<file path="src/rtl/life_pkg.sv">
// Shared constants, FSM state type and grid indexing helpers for the Game-of-Life engine.
package life_pkg;

    localparam int ROWS = 8;
    localparam int COLS = 8;
    localparam int GW   = COLS + 2;
    localparam int NB   = GW * (ROWS + 2);

    typedef enum logic [1:0] {
        IDLE,
        LOAD,
        SCAN,
        COMMIT
    } state_t;

    function automatic int cell_bit(input int r, input int c);
        return (r + 1) * GW + (c + 1);
    endfunction

    function automatic logic [NB-1:0] vis_mask_f();
        logic [NB-1:0] m;
        m = '0;
        for (int r = 0; r < ROWS; r++) begin
            for (int c = 0; c < COLS; c++) begin
                m[cell_bit(r, c)] = 1'b1;
            end
        end
        return m;
    endfunction

    // Ones on visible cells, zeros on the dead border ring.
    localparam logic [NB-1:0] VIS_MASK = vis_mask_f();

endpackage

</file>
<file path="src/rtl/life_cell_rule.sv">
// B3/S23 rule for one cell: 3x3 neighbourhood in (centre at bit 4), next state out.
// Purely combinational.
module life_cell_rule (
    input  logic [8:0] i_nbhd,
    output logic       o_alive
);

    logic [3:0] w_n;

    always_comb begin
        w_n = 4'd0;
        for (int i = 0; i < 9; i++) begin
            if (i != 4) begin
                w_n = w_n + {3'd0, i_nbhd[i]};
            end
        end
    end

    assign o_alive = (w_n == 4'd3) | (i_nbhd[4] & (w_n == 4'd2));

endmodule

</file>
<file path="src/rtl/life_step_engine.sv">
// Sequential Game-of-Life generation engine: snapshots the bordered grid, evaluates one cell per clock,
// streams each result to frame memory, then commits the next generation with status flags (start->done 67 cycles).
module life_step_engine #(
    parameter int ROWS  = 8,
    parameter int COLS  = 8,
    parameter int GEN_W = 16
) (
    input  logic                            clk,
    input  logic                            rst,
    input  logic                            start,
    input  logic [(COLS+2)*(ROWS+2)-1:0]    grid_in,
    output logic                            busy,
    output logic                            done,
    output logic [(COLS+2)*(ROWS+2)-1:0]    grid_out,
    output logic                            wr_en,
    output logic [5:0]                      wr_addr,
    output logic                            wr_alive,
    output logic [GEN_W-1:0]                generation,
    output logic [6:0]                      alive_count,
    output logic                            extinct,
    output logic                            still
);

    import life_pkg::*;

    localparam int GW = COLS + 2;
    localparam int NB = GW * (ROWS + 2);
    localparam int IW = $clog2(NB);
    localparam logic [5:0] LAST_IDX = 6'(ROWS * COLS - 1);

    state_t            r_state, w_state_nxt;
    logic [NB-1:0]     r_snap, r_work, r_grid_out, w_vis_mask;
    logic [5:0]        r_idx;
    logic [6:0]        r_cnt, r_alive_count;
    logic [GEN_W-1:0]  r_gen;
    logic              r_done, r_wr_en, r_wr_alive, r_extinct, r_still;
    logic [5:0]        r_wr_addr;
    logic [8:0]        w_nbhd;
    logic [IW-1:0]     w_cell;
    logic              w_alive_nxt;

    always_comb begin
        w_vis_mask = '0;
        for (int r = 0; r < ROWS; r++) begin
            for (int c = 0; c < COLS; c++) begin
                w_vis_mask[IW'((r + 1) * GW + c + 1)] = 1'b1;
            end
        end
    end

    // The window's top-left corner in bordered coordinates equals the visible (r,c) of the cell.
    always_comb begin
        int base;
        base   = (int'(r_idx) / COLS) * GW + (int'(r_idx) % COLS);
        w_nbhd = '0;
        for (int dr = 0; dr < 3; dr++) begin
            for (int dc = 0; dc < 3; dc++) begin
                w_nbhd[dr*3 + dc] = r_snap[IW'(base + dr * GW + dc)];
            end
        end
        w_cell = IW'(base + GW + 1);
    end

    life_cell_rule u_rule (
        .i_nbhd  (w_nbhd),
        .o_alive (w_alive_nxt)
    );

    always_comb begin
        w_state_nxt = r_state;
        case (r_state)
            IDLE:    if (start) w_state_nxt = LOAD;
            LOAD:    w_state_nxt = SCAN;
            SCAN:    if (r_idx == LAST_IDX) w_state_nxt = COMMIT;
            COMMIT:  w_state_nxt = IDLE;
            default: w_state_nxt = IDLE;
        endcase
    end

    always_ff @(posedge clk or posedge rst) begin
        if (rst) begin
            r_state <= IDLE;
        end else begin
            r_state <= w_state_nxt;
        end
    end

    always_ff @(posedge clk or posedge rst) begin
        if (rst) begin
            r_snap        <= '0;
            r_work        <= '0;
            r_idx         <= '0;
            r_cnt         <= '0;
            r_grid_out    <= '0;
            r_alive_count <= '0;
            r_extinct     <= 1'b0;
            r_still       <= 1'b0;
            r_gen         <= '0;
            r_done        <= 1'b0;
            r_wr_en       <= 1'b0;
            r_wr_addr     <= '0;
            r_wr_alive    <= 1'b0;
        end else begin
            r_done     <= (r_state == COMMIT);
            r_wr_en    <= (r_state == SCAN);
            r_wr_addr  <= (r_state == SCAN) ? r_idx : 6'd0;
            r_wr_alive <= (r_state == SCAN) & w_alive_nxt;
            case (r_state)
                LOAD: begin
                    r_snap <= grid_in & w_vis_mask;
                    r_work <= '0;
                    r_idx  <= '0;
                    r_cnt  <= '0;
                end
                SCAN: begin
                    r_work[w_cell] <= w_alive_nxt;
                    r_idx          <= r_idx + 6'd1;
                    r_cnt          <= r_cnt + {6'd0, w_alive_nxt};
                end
                COMMIT: begin
                    r_grid_out    <= r_work;
                    r_alive_count <= r_cnt;
                    r_extinct     <= (r_cnt == 7'd0);
                    r_still       <= (r_work == r_snap);
                    r_gen         <= r_gen + {{(GEN_W-1){1'b0}}, 1'b1};
                end
                default: ;
            endcase
        end
    end

    assign busy        = (r_state != IDLE);
    assign done        = r_done;
    assign grid_out    = r_grid_out;
    assign wr_en       = r_wr_en;
    assign wr_addr     = r_wr_addr;
    assign wr_alive    = r_wr_alive;
    assign generation  = r_gen;
    assign alive_count = r_alive_count;
    assign extinct     = r_extinct;
    assign still       = r_still;

endmodule

</file>
<file path="config.mk">
export PLATFORM = ihp-sg13g2
export DESIGN_NAME = life_step_engine
export DESIGN_NICKNAME = d
export VERILOG_FILES = /design/src/rtl/life_pkg.sv /design/src/rtl/life_cell_rule.sv /design/src/rtl/life_step_engine.sv
export SDC_FILE = /design/constraint.sdc
export NUM_CORES = 1
export LEC_CHECK = 0
export BUFFER_PORTS_ARGS = -buffer_cell sg13g2_buf_2
export CORE_MARGIN = 20
export CORE_UTILIZATION = 30
export CTS_CLUSTER_DIAMETER = 150
export DETAILED_ROUTE_END_ITERATION = 7
export GPL_ROUTABILITY_DRIVEN = 0
export GPL_TIMING_DRIVEN = 0
export HOLD_SLACK_MARGIN = 0.06
export PLACE_DENSITY = 0.48
export SLEW_MARGIN = 0
export SYNTH_ARGS = -nofsm -noshare
export SYNTH_HDL_FRONTEND = slang
export SYNTH_SLANG_ARGS = --single-unit
</file>
<file path="constraint.sdc">
create_clock -name clk -period 5.3 [get_ports clk]
set_clock_uncertainty 0.15 [all_clocks]
set_input_delay 0.53 -clock clk [delete_from_list [all_inputs] [get_ports clk]]
set_output_delay 0.53 -clock clk [all_outputs]
set_load 0.02 [all_outputs]
</file>
## After elaboration in Yosys (flattened, before gate mapping)

Cells that the tools add are included.

- Flip-flop bits (word level): 292
- Input port bits: 103
- Output and inout bits: 135

- $add $sub $neg: 19
- Multipliers: 1
- Magnitude comparators: 11
- Eq/ne operators: 9
- Mux-type cells: 37
- Bitwise operators: 3
- Reduce and logical (&&, ||, !) cells: 6

Operators by type and width:

| kind | count |
|---|---|
| $pmux 100 s2 | 1 |
| $bwmux 100 | 1 |
| $eq 100x64->1 | 1 |
| $lt 7x9->1 const B | 9 |
| $bmux 1 s7 | 9 |
| $add 4x1->4 | 6 |
| $add 7x2->7 const B | 3 |
| $mux 1 | 19 |
| $add 16x1->16 const B | 1 |
| $add 7x1->7 const B | 2 |
| $pmux 7 s2 | 1 |
| $pmux 6 s2 | 1 |
| $eq 4x2->1 const B | 2 |
| $lt 7x8->1 const B | 1 |
| $pmux 2 s4 | 1 |
| $add 7x1->7 | 1 |
| $add 7x3->7 | 1 |
| $add 7x3->7 const B | 1 |
| $add 7x4->7 const B | 1 |
| $add 7x5->7 const B | 1 |
| $demux 1 s7 | 1 |
| $ge 7x1->1 const B | 1 |
| $logic_not 7->1 | 1 |
| $add 6x1->6 const B | 1 |
| other kinds (14) | 19 |

## Longest topological paths before layout

Gate-level depths: netlist (run 1).

- Depth in word-level cells: 18
- Mapped depth: 22
- Depth with buffers taken out: 14

## By module

From an unflattened synthesis (run 1), not the netlist that was laid out.

- Cell total of the unflattened synthesis: 1511
- Area, all modules: 25087.6 µm²

By module, submodules not included:

| module | times used | cells an instance | area each (µm²) |
|---|---|---|---|
| life_step_engine | 1 | 1449 | 24439.9 |
| life_cell_rule | 1 | 62 | 647.7 |

## Least setup slack after synthesis (run 1)

OpenSTA, ideal clock, no wires.

- Path kind: flip-flop to flip-flop
- Start: register r_idx[3]
- End: register r_work[11]
- Data arrival time: 2456 ps
- Setup slack: 2565 ps
- Stages on the path, launching flop included: 19
- Path buffers: 4
- Period minus slack after synthesis: 2735 ps
- Cells stage by stage: dfrbpq_1 -> buf_8 -> nand2_2 -> a21oi_2 -> xor2_1 -> mux2_1 -> a21o_1 -> a221oi_1 -> a21o_1 -> mux2_1 -> xnor2_1 -> nand3b_1 -> and4_1 -> a221oi_1 -> buf_2 -> nand2_2 -> buf_4 -> buf_8 -> o21ai_1

- Longest elaborated chain between the ends: 18
- Elaborated cells between the ends (all ways): 55
- Those cells by class: add/sub: 16; mul: 1; order compare: 2; eq/ne: 2; mux: 31; bitwise: 2; reduce/logical: 1

Ends and longest elaborated chain:

| element | line | RTL |
|---|---|---|
| start, declared | life_step_engine.sv:33 | `logic [5:0] r_idx;` |
| start signal, assigned | life_step_engine.sv:117 | `r_idx <= r_idx + 6'd1;` |
| $mul 3x3->6 * | life_step_engine.sv:54 | `base = (int'(r_idx) / COLS) * GW + (int'(r_idx) % COLS);` |
| $add 7x3->7 * | life_step_engine.sv:54 |  |
| $add 7x1->7 | life_step_engine.sv:58 | `w_nbhd[dr*3 + dc] = r_snap[IW'(base + dr * GW + dc)];` |
| $bmux 1 s7 | life_step_engine.sv:58 |  |
| $mux 1 (not written as such) (2 in a row) | life_step_engine.sv:58 |  |
| $add 1x1->2 | life_cell_rule.sv:14 | `w_n = w_n + {3'd0, i_nbhd[i]};` |
| $add 4x1->4 (6 in a row) | life_cell_rule.sv:14 |  |
| $eq 4x2->1 | life_cell_rule.sv:19 | `assign o_alive = (w_n == 4'd3) \| (i_nbhd[4] & (w_n == 4'd2));` |
| $and 1x1->1 | life_cell_rule.sv:19 |  |
| $or 1x1->1 | life_cell_rule.sv:19 |  |
| $bwmux 100 * | life_step_engine.sv:116 | `r_work[w_cell] <= w_alive_nxt;` |
| $pmux 100 s2 * | life_step_engine.sv:108 | `case (r_state)` |
| end signal, assigned by index | life_step_engine.sv:116 |  |
| end, declared | life_step_engine.sv:32 | `logic [NB-1:0] r_snap, r_work, r_grid_out, w_vis_mask;` |

Every way passes the cells marked *; elsewhere a longest branch is shown, timed or not. The select of a mux whose other input is x is not followed.
A chain may end at the register's enable or synchronous reset.

## Final worst setup path (run 1)

- Start: register r_idx[3]
- End: register r_wr_alive (netlist: wr_alive)

- Longest elaborated chain between the ends: 17
- Elaborated cells between the ends (all ways): 49
- Those cells by class: add/sub: 16; mul: 1; eq/ne: 2; mux: 27; bitwise: 3

Ends and longest elaborated chain:

| element | line | RTL |
|---|---|---|
| $mul 3x3->6 * | life_step_engine.sv:54 |  |
| $add 7x3->7 * | life_step_engine.sv:54 |  |
| $add 7x1->7 | life_step_engine.sv:58 |  |
| $bmux 1 s7 | life_step_engine.sv:58 |  |
| $mux 1 (not written as such) (2 in a row) | life_step_engine.sv:58 |  |
| $add 1x1->2 | life_cell_rule.sv:14 |  |
| $add 4x1->4 (6 in a row) | life_cell_rule.sv:14 |  |
| $eq 4x2->1 | life_cell_rule.sv:19 |  |
| $and 1x1->1 | life_cell_rule.sv:19 |  |
| $or 1x1->1 * | life_cell_rule.sv:19 |  |
| $and 1x1->1 * | life_step_engine.sv:107 | `r_wr_alive <= (r_state == SCAN) & w_alive_nxt;` |
| end signal, assigned | life_step_engine.sv:107 |  |
| end, declared | life_step_engine.sv:36 | `logic r_done, r_wr_en, r_wr_alive, r_extinct, r_still;` |

Marks and branches as above.

==> results of run 1 <==
## flip-flops by register name (all words and copies together) (netlist names), 6 cells and up
| signal | cells |
|---|---|
| alive_count | 7 |
| generation | 16 |
| grid_out | 48 |
| r_cnt | 7 |
| r_idx | 6 |
| r_snap | 43 |
| r_work | 48 |
| wr_addr | 6 |
## metal layers
layer / part of all wire, % / up-vias / global-route usage (%)
Metal5: 0.20 / - / 0
Metal4: 8.7 / 29 / 1.15
Metal3: 46 / 641 / 15.8
Metal2: 45 / 5594 / 21.5
Metal1: - / 5749 / -
## cells by family (layout without fill, tap and decap cells)
logic type	count (synthesis)	after routing	synth area share, %
multiplexers	170	170	14.9
flip-flops	188	188	40.8
other	1	52	0.0322
buffers and inverters	216	519	7.80
AO/OA/AOI/OAI	293	293	13.3
AND/OR/NAND/NOR	477	477	18.2
XOR/XNOR	77	77	4.96
## cells in the final DEF, fill, tap and decap left out, drive strengths merged, types with 26 or more instances in the layout
master / instances
a21oi: 72
a221oi: 31
a22oi: 39
buf: 468
dfrbpq: 188
inv: 51
mux2: 156
nand2: 136
nand2b: 26
nand3: 97
nor2: 80
nor2b: 27
nor3: 30
o21ai: 127
tielo: 52
xnor2: 49
xor2: 28
## Yosys cell counts (5+ instances only)
cell,n,area [um2]
buf_1,117,849
mux2_1,156,2830
o21ai_1,127,1150
buf_4,9,131
mux4_1,14,533
buf_8,9,212
and2_1,19,172
and3_1,9,114
xor2_1,28,406
a22oi_1,39,423
nor2_1,75,544
buf_2,34,308
nor3_1,30,272
nand3b_1,7,88.9
nand4_1,13,142
inv_1,46,250
nand2_1,132,958
nor4_1,16,174
nand3_1,97,880
nor2_2,5,54.4
dfrbpq_1,188,9210
or2_1,12,109
nor2b_1,26,236
a21oi_1,71,644
nand2b_1,26,236
a221oi_1,31,450
xnor2_1,49,711
a21o_1,24,305
## power groups by stage
stage               logic [mW]  registers, mW  clock network (mW)
floorplan                0.211           2.09                   0
global placement         0.270           2.14                   0
detailed placement       0.284           2.12                   0
CTS                      0.287           2.10                1.38
global route             0.321           2.11                1.44
finish                   0.292           2.10                1.37
## metrics by stage
step / power, mW / instances
after floorplan: 2.30 / 1473
after global placement: 2.41 / 1601
after detailed placement: 2.40 / 1723
after CTS: 3.77 / 1776
after global routing: 3.87 / 1776
final: 3.76 / 1776
## final timing paths
path	to	slack, ps	cells past startpoint
setup reg to reg	wr_alive$_DFF_PP0_	710	27
max in group asynchronous	grid_out[56]$_DFFE_PP0P_	3600	7
hold reg to reg	generation[15]$_DFFE_PP0P_	130	1
min in group asynchronous	wr_addr[5]$_DFF_PP0_	390	3
hold / removal	generation[15]$_DFFE_PP0P_	130	1
setup / recovery	wr_alive$_DFF_PP0_	710	27
## cell type report
| class | instances | area, um2 | area share, % |
|---|---|---|---|
| multi-input cells | 1017 | 11600 | 43.7 |
| flip-flops and latches | 188 | 9210 | 34.8 |
| repair buffers | 250 | 2050 | 7.72 |
| clock buffers | 49 | 1500 | 5.68 |
| plain buffers | 169 | 1500 | 5.66 |
| tie cells | 52 | 377 | 1.42 |
| inverters | 47 | 258 | 0.972 |
| clock inverters | 4 | 21.8 | 0.0822 |
==> results.ini, run 1 <==
[synthesis]
yosysWarnings = 1
syn_area_um2 = 22600
synth.distinct_cells = 36
synth_flop_cell = dfrbpq_1
syn_inst = 1422
synth_seq_cells = 188
syn_area_per_cell_um2 = 15.9
seq_area_frac_synth_pct = 40.8

[route]
dr_wl_metal3_um = 33500
wl_per_cell_um = 40.7
wl_metal2_um = 32300
via_per_inst = 6.76
drtAntennaViolNets = 0
first_pass_iters = 5
metal4_length_um = 6270
drt_iter0_markers = 976
drcViolationCount = 0
routed_wl_um = 72200
vias = 12013

[cells_and_area]
drive_gt1_share_pct = 13.6
antenna_cells = 0
fin_area_um2 = 26500
utilization_pct = 36.1
n_fill_cell = 4782
num-nets-final = 1877
syn_to_final_growth_pct = 17.5

[run]
cap_violations = 0

[power]
switchingPower_uw = 711
swShare_pct = 18.9
p_leak_nw = 3070
intPower_mw = 3.04
max-vdd-ir-drop_mv = 3.18
clkPwrFrac_pct = 36.4
p_per_area_nw_per_um2 = 142
power_frac_seq_pct = 55.8
combPwrFrac_pct = 7.8

[clock_tree]
ctsResizeCount = 0
cts_root_buf = buf_8
htree_levels = 5
clk_pin_slew_ps = 30
cts_hold_buf = 0
cts_buffers = 49
cts_setup_buffers = 0
cts_tree = built
clock-sinks = 188
clk_path_buf_depth = 3
clkLatencyLatePin_ps = 390

[setup_path]
critPathMaxStageDelay_ps = 270
worstPathRequired_ps = 5390
worstPathMaxFanout = 8
startpoint = r_idx[3]$_DFFE_PP0P_
path_delay_family = buffers and inverters
crit_buf_inv = 14
critPathSlowestCell = buf_1
critPathMostFrequentCell = buf_1
critPathArrivalTime_ps = 4670
timing.rr.start = r_idx[3]$_DFFE_PP0P_
crit_path_end_kind = register
start_kind = register
crit_type = register to register

[sta]
slew_headroom_pct = 67.0
rsz0062_at_grt = no
slew_viol_final = 0
fin_ws_ps = 714
fin_tns_setup_ps = 0
period_share_pct = 86.5
worst_pin_slew_ps = 827
min_period_ps = 4590
setup_violations = 0
max_clock_freq_ghz = 0.218
fanout_violations = 1
hold_ws_ps = 134
hold_violations = 0

[status]
violations = max-fanout violations
status = complete, but fails checks

[floorplanning]
nWellTaps = 0
core_um2 = 73400
rows = 71
die_area_um2 = 98700
start_util_pct = 30.7
ios = 238
dieWidth_um = 314
dieHeight_um = 314

[global_routing]
grt_pass1_vias = 12187
overflow = 0
grt_pass1_wl_um = 102000
grt_max_degree = 17
grt.total_usage_pct = 9.46
antenna_found_initial = 0

[worst_hold_path]
min_path_type = register to register
min_from = generation[15]$_DFFE_PP0P_

[placed_design]
post-place-ws_ps = 741
place_area_um2 = 25000
io_buffers = 128
dp_hpwl_um = 58600

(Power assumes the default switching activity.)
==> inputs of run 2 (changes only) <==
--- a/config.mk
+++ b/config.mk
@@ -7,13 +7,13 @@
 export LEC_CHECK = 0
 export BUFFER_PORTS_ARGS = -buffer_cell sg13g2_buf_2
 export CORE_MARGIN = 20
-export CORE_UTILIZATION = 30
+export CORE_UTILIZATION = 55
 export CTS_CLUSTER_DIAMETER = 150
 export DETAILED_ROUTE_END_ITERATION = 7
 export GPL_ROUTABILITY_DRIVEN = 0
 export GPL_TIMING_DRIVEN = 0
 export HOLD_SLACK_MARGIN = 0.06
-export PLACE_DENSITY = 0.48
+export PLACE_DENSITY = 0.8
 export SLEW_MARGIN = 0
 export SYNTH_ARGS = -nofsm -noshare
 export SYNTH_HDL_FRONTEND = slang
==> run 2 against run 1 <==
The run still ends with max-fanout violations unresolved. Flip-flop and latch count is the same. Non-clock buffer count shrank 3. Setup slack gained 44 ps. Critical path type unchanged. Design area is essentially flat. Largest power group unchanged. Critical path depth is the same. Power shrank 0.20%. Highest routed layer unchanged.
==> results.ini, run 2 (synthesis gave the netlist of run 1 again) <==
[setup_path]
ff2ff_setup_slack_ps = 760  ; +40 ps
critPathMaxStageDelay_ps = 250  ; -20 ps
critPathArrivalTime_ps = 4630  ; -40 ps
crit_path_end_kind = register
critPathSlowestCell = buf_1
critPathCapture = r_work[15]$_DFFE_PP0P_
path_depth = 27  ; unchanged
startpoint = r_idx[3]$_DFFE_PP0P_
worstPathRequired_ps = 5380  ; about the same
r2r-end = r_work[15]$_DFFE_PP0P_
r2r_cells = 27  ; unchanged
start_kind = register
worstPathMaxFanout = 8  ; unchanged
critPathMostFrequentCell = buf_1
path_delay_family = buffers and inverters
timing.rr.start = r_idx[3]$_DFFE_PP0P_
crit_type = register to register
crit_buf_inv = 14  ; unchanged

[power]
max-vdd-ir-drop_mv = 6.22  ; +96%
p_per_area_nw_per_um2 = 142  ; -0.12%
p_leak_nw = 1020  ; -67%

[cells_and_area]
fin_area_um2 = 26500  ; about the same
final_common_cell = buf_1
antenna_cells = 0  ; unchanged
num-nets-final = 1874  ; -0.16%
drive_gt1_share_pct = 13.6  ; +0.023 points
mostFrequentLayoutCells = buf_1 (236), dfrbpq_1 (188), buf_2 (162), mux2_1 (156), nand2_1 (132)
syn_to_final_growth_pct = 17.4  ; about the same

[route]
first_pass_iters = 5  ; unchanged
drtAntennaViolNets = 0  ; unchanged
routed_wl_um = 64900  ; -10%
drt_iter0_markers = 1285  ; +32%
wl_per_cell_um = 36.6  ; -10%
drcViolationCount = 0  ; unchanged
vias = 12695  ; +5.7%
via_per_inst = 7.16  ; +5.9%

[sta]
period_share_pct = 85.7  ; -0.83 points
slew_headroom_pct = 69.3  ; +2.3 points
slew_viol_final = 0  ; unchanged
setup_violations = 0  ; unchanged
fin_tns_setup_ps = 0  ; unchanged
hold_violations = 0  ; unchanged
worst_pin_slew_ps = 770  ; -57.7 ps
rsz0062_at_grt = no
min_period_ps = 4540  ; -43.8 ps
max_clock_freq_ghz = 0.220  ; +0.96%
fanout_violations = 1  ; unchanged

[floorplanning]
dieHeight_um = 242  ; -23%
ios = 238  ; unchanged
rows = 52  ; -27%
nWellTaps = 0  ; unchanged
dieWidth_um = 242  ; -23%
start_util_pct = 56.8  ; +26 points
die_area_um2 = 58800  ; -40%
core_um2 = 39700  ; -46%

[status]
violations = max-fanout violations
status = complete, but fails checks

[global_routing]
antenna_found_initial = 0  ; unchanged
grt_max_degree = 17  ; unchanged
overflow = 0  ; unchanged
grt.total_usage_pct = 14.3  ; +4.9 points
grt_pass1_vias = 12293  ; +0.87%
grt_pass1_wl_um = 95300  ; -6.8%

[clock_tree]
ctsResizeCount = 0  ; unchanged
cts_root_buf = buf_8
clk_path_buf_depth = 3  ; unchanged
clock-sinks = 188  ; unchanged
clkLatencyLatePin_ps = 380  ; about the same
cts_tree = built
cts_setup_buffers = 0  ; unchanged
htree_levels = 5  ; unchanged
cts_buffers = 49  ; unchanged
clk_pin_slew_ps = 30  ; about the same
cts_hold_buf = 0  ; unchanged

[placed_design]
dp_hpwl_um = 50900  ; -13%
place_area_um2 = 24900  ; about the same
io_buffers = 128  ; unchanged

[run]
cap_violations = 0  ; unchanged

[worst_hold_path]
min_path_type = register to register

## run 2: cell types whose count changed in the layout (fill, tap and decap cells not counted), sizes merged
| cell | previous run | this run |
|---|---|---|
| buf | 468 | 465 |
## run 2: how the worst min path moves through the flow
stage                                     startpoint                    endpoint  slack (ps)  cells past startpoint
after detailed placement  generation[15]$_DFFE_PP0P_  generation[15]$_DFFE_PP0P_         120                      1
after CTS                 generation[15]$_DFFE_PP0P_  generation[15]$_DFFE_PP0P_         130                      1
after global routing                     grid_in[34]      r_snap[34]$_DFFE_PP0P_         110                      2
final                     generation[15]$_DFFE_PP0P_  generation[15]$_DFFE_PP0P_         130                      1
after global placement    generation[15]$_DFFE_PP0P_  generation[15]$_DFFE_PP0P_         120                      1
after floorplan               r_work[51]$_DFFE_PP0P_      r_work[51]$_DFFE_PP0P_         120                      2
## run 2: worst register-to-register path: stages (launching register included)
cell and delay (ps):
dfrbpq_1 240, buf_8 110, buf_1 180, xor2_1 230, buf_8 120, buf_1 230
buf_2 170, buf_1 190, buf_2 150, buf_1 250, mux2_1 170, a22oi_1 70
o21ai_1 130, o21ai_1 60, a21oi_1 180, and3_1 170, buf_1 120, nor2_1 90
nand3b_1 130, and4_1 120, a221oi_1 130, buf_2 150, nand2_2 120, buf_4 110
buf_1 170, buf_8 120, buf_1 190, o21ai_1 150
## run 2: per-layer routing
metal	routed length (um)	track usage (%)	share of wire (%)
Metal2	27800	33.5	43
Metal3	28000	22.2	43
Metal4	8240	2.89	13
Metal5	850	0.271	1.3
## run 2: cell type report
type | instances | area, um2
multi-input combinational | 1017 | 11600
inverter | 47 | 258
clock inverter | 4 | 21.8
tie | 52 | 377
timing repair buffer | 247 | 2020
buffer | 169 | 1500
fill | 1889 | 13200
sequential | 188 | 9210
clock buffer | 49 | 1500
## run 2: stage by stage
stage	cells	worst slack, ps	total power [mW]	utilization (%)	hold slack [ps]
2_1_floorplan	1473	1220	2.30	-	117
3_3_place_gp	1601	74.5	2.39	60.6	122
3_5_place_dp	1720	896	2.39	62.8	120
4_1_cts	1773	849	3.74	66.6	129
5_1_grt	1773	498	3.85	66.6	111
6_report	1773	758	3.75	66.6	129
## run 2: power by group
| group | total, mW | switching (mW) | internal (mW) |
|---|---|---|---|
| registers | 2.10 | 0.0789 | 2.02 |
| logic | 0.292 | 0.166 | 0.125 |
| clock network | 1.36 | 0.462 | 0.899 |
==> inputs of run 3 (changes only) <==
--- a/config.mk
+++ b/config.mk
@@ -6,6 +6,7 @@
 export NUM_CORES = 1
 export LEC_CHECK = 0
 export BUFFER_PORTS_ARGS = -buffer_cell sg13g2_buf_2
+export CORE_ASPECT_RATIO = 0.6
 export CORE_MARGIN = 20
 export CORE_UTILIZATION = 55
 export CTS_CLUSTER_DIAMETER = 150
==> constraint.sdc (replaced) <==
create_clock -name clk -period 5.2 [get_ports clk]
set_clock_uncertainty 0.15 [all_clocks]
set_input_delay 0.52 -clock clk [delete_from_list [all_inputs] [get_ports clk]]
set_output_delay 0.52 -clock clk [all_outputs]
set_load 0.02 [all_outputs]
==> run 3 against run 2 <==
The run still ends with max-fanout violations unresolved. Final cell count increased by 0.17%. Flip-flop and latch count unchanged. Critical path depth decreased by 1. Non-clock buffer count increased by 3. Register-to-register slack got worse by 300 ps. Clock-buffer cell count unchanged. Design area about the same. Global-route usage increased by 0.44 points. Power increased by 2.1%. Die area increased by 0.91%. Sequential share of layout area about the same. Largest power group unchanged.
==> results.ini, run 3 (synthesis gave the netlist of run 1 again) <==
[cells_and_area]
utilization_pct = 67.1  ; +0.46 points
fin_area_um2 = 26500  ; about the same
finalNonFillerCells = 1776  ; +0.17%
mostFrequentLayoutCells = buf_1 (239), dfrbpq_1 (188), buf_2 (162), mux2_1 (156), nand2_1 (132)
final_common_cell = buf_1
drive_gt1_share_pct = 13.6  ; -0.023 points
n_fill_cell = 1842  ; -2.5%
syn_to_final_growth_pct = 17.5  ; about the same
antenna_cells = 0  ; unchanged
num-nets-final = 1877  ; +0.16%

[route]
wl_metal2_um = 27100  ; -2.7%
first_pass_iters = 5  ; unchanged
highest_layer = Metal5
drt_iter0_markers = 1203  ; -6.4%
drtAntennaViolNets = 0  ; unchanged
drcViolationCount = 0  ; unchanged
vias = 12791  ; +0.76%
metal4_length_um = 5310  ; -35%
via_per_inst = 7.20  ; +0.59%
dr_wl_metal3_um = 32700  ; +17%
routed_wl_um = 68700  ; +5.9%
wl_per_cell_um = 38.7  ; +5.7%

[sta]
hold_ws_ps = 132  ; +2.93 ps
slew_viol_final = 0  ; unchanged
max_clock_freq_ghz = 0.211  ; -4.2%
worst_pin_slew_ps = 732  ; -38.2 ps
slew_headroom_pct = 70.8  ; +1.5 points
setup_violations = 0  ; unchanged
min_period_ps = 4740  ; +197 ps
hold_violations = 0  ; unchanged
rsz0062_at_grt = no
period_share_pct = 91.1  ; +5.4 points
fanout_violations = 1  ; unchanged

[setup_path]
r2r-end = r_work[16]$_DFFE_PP0P_
timing.rr.start = r_idx[3]$_DFFE_PP0P_
crit_type = register to register
worstPathMaxFanout = 8  ; unchanged
crit_path_end_kind = register
worstPathRequired_ps = 5290  ; -90 ps
startpoint = r_idx[3]$_DFFE_PP0P_
critPathArrivalTime_ps = 4830  ; +200 ps
ff2ff_setup_slack_ps = 460  ; -300 ps
start_kind = register
r2r_cells = 26  ; -3.7%

[clock_tree]
cts_buffers = 49  ; unchanged
clk_pin_slew_ps = 30  ; about the same
ctsResizeCount = 0  ; unchanged
cts_root_buf = buf_8
cts_setup_buffers = 0  ; unchanged
htree_levels = 5  ; unchanged
cts_hold_buf = 0  ; unchanged
clk_path_buf_depth = 3  ; unchanged
clkLatencyLatePin_ps = 390  ; about the same
cts_tree = built
clock-sinks = 188  ; unchanged

[placed_design]
placedCellCount = 1723  ; +0.17%
io_buffers = 128  ; unchanged
dp_hpwl_um = 55000  ; +8.0%
place_area_um2 = 25000  ; about the same

[global_routing]
grt.total_usage_pct = 14.8  ; +0.44 points
grt_max_degree = 17  ; unchanged
antenna_found_initial = 0  ; unchanged
grt_pass1_vias = 12621  ; +2.7%
overflow = 0  ; unchanged
grt_pass1_wl_um = 99300  ; +4.2%

[worst_hold_path]
hold_depth = 1  ; unchanged
min_from = generation[15]$_DFFE_PP0P_
min_path_type = register to register
hold_path_end = generation[15]$_DFFE_PP0P_

[floorplanning]
start_util_pct = 57.1  ; +0.34 points
die_area_um2 = 59300  ; +0.91%
dieWidth_um = 301  ; +24%
core_um2 = 39500  ; -0.60%
rows = 40  ; -23%
dieHeight_um = 197  ; -19%
ios = 238  ; unchanged
nWellTaps = 0  ; unchanged

[status]
violations = max-fanout violations
status = complete, but fails checks

[power]
swShare_pct = 18.9  ; +0.11 points
switchingPower_uw = 726  ; +2.7%
p_leak_nw = 1010  ; -0.94%
combPwrFrac_pct = 8.0  ; +0.2 points
clkPwrFrac_pct = 36.1  ; -0.2 points
max-vdd-ir-drop_mv = 3.06  ; -51%
intPower_mw = 3.10  ; +1.9%
p_per_area_nw_per_um2 = 145  ; +2.0%
power_frac_seq_pct = 55.9  ; about the same

[run]
cap_violations = 0  ; unchanged

[run 3: cell count changes in the layout (fill, tap and decap cells not counted)]
cell | before | now
buf_1 | 236 | 239
[run 3: area by class of cell]
cell class                 instances  area (um2)  area share (%)
buffer                           169        1500            5.66
multi-input combinational       1017       11600            43.7
timing repair buffer             250        2050            7.72
tie                               52         377            1.42
clock buffer                      49        1500            5.68
sequential                       188        9210            34.8
clock inverter                     4        21.8          0.0822
inverter                          47         258           0.972
[run 3: stage by stage]
| stage | setup TNS (ps) | power, mW | setup slack, ps |
|---|---|---|---|
| 4_1_cts | 0 | 3.81 | 618 |
| 3_3_place_gp | -14610 | 2.44 | -173 |
| 5_1_grt | 0 | 3.92 | 346 |
| 3_5_place_dp | 0 | 2.44 | 703 |
| 2_1_floorplan | 0 | 2.35 | 1130 |
| 6_report | 0 | 3.83 | 461 |
[run 3: power groups by stage]
stage / Sequential (mW) / Combinational (mW) / Clock, mW
floorplan: 2.13 / 0.215 / 0
global placement: 2.18 / 0.268 / 0
detailed placement: 2.15 / 0.288 / 0
CTS: 2.14 / 0.295 / 1.38
global route: 2.15 / 0.332 / 1.44
finish: 2.14 / 0.306 / 1.38
[run 3: critical path, cell delays in order (launching register included)]
cell	delay (ps)
dfrbpq_1	230
buf_8	100
buf_1	180
buf_2	140
buf_1	190
buf_4	170
buf_1	210
buf_4	170
buf_1	210
buf_2	160
buf_1	190
buf_1	150
buf_1	230
o21ai_1	160
xnor2_1	120
nand2_1	70
a22oi_1	240
nor2b_1	300
nand3_1	130
and4_1	120
a221oi_1	150
buf_2	150
nand2_2	130
buf_4	120
buf_8	70
buf_1	190
o21ai_1	150
[run 3: worst max path at each step]
stage	to	depth (start not counted)
2_1_floorplan	alive_count[0]$_DFFE_PP0P_	1
4_1_cts	r_work[16]$_DFFE_PP0P_	26
5_1_grt	r_work[16]$_DFFE_PP0P_	26
3_5_place_dp	r_work[11]$_DFFE_PP0P_	26
6_report	r_work[16]$_DFFE_PP0P_	26
3_3_place_gp	r_idx[4]$_DFFE_PP0P_	2
[run 3: routing by layer]
layer	global-route usage (%)	vias up
Metal1	-	5769
Metal2	29.9	5773
Metal3	26.7	1029
Metal4	0.663	220
Metal5	1.98	-
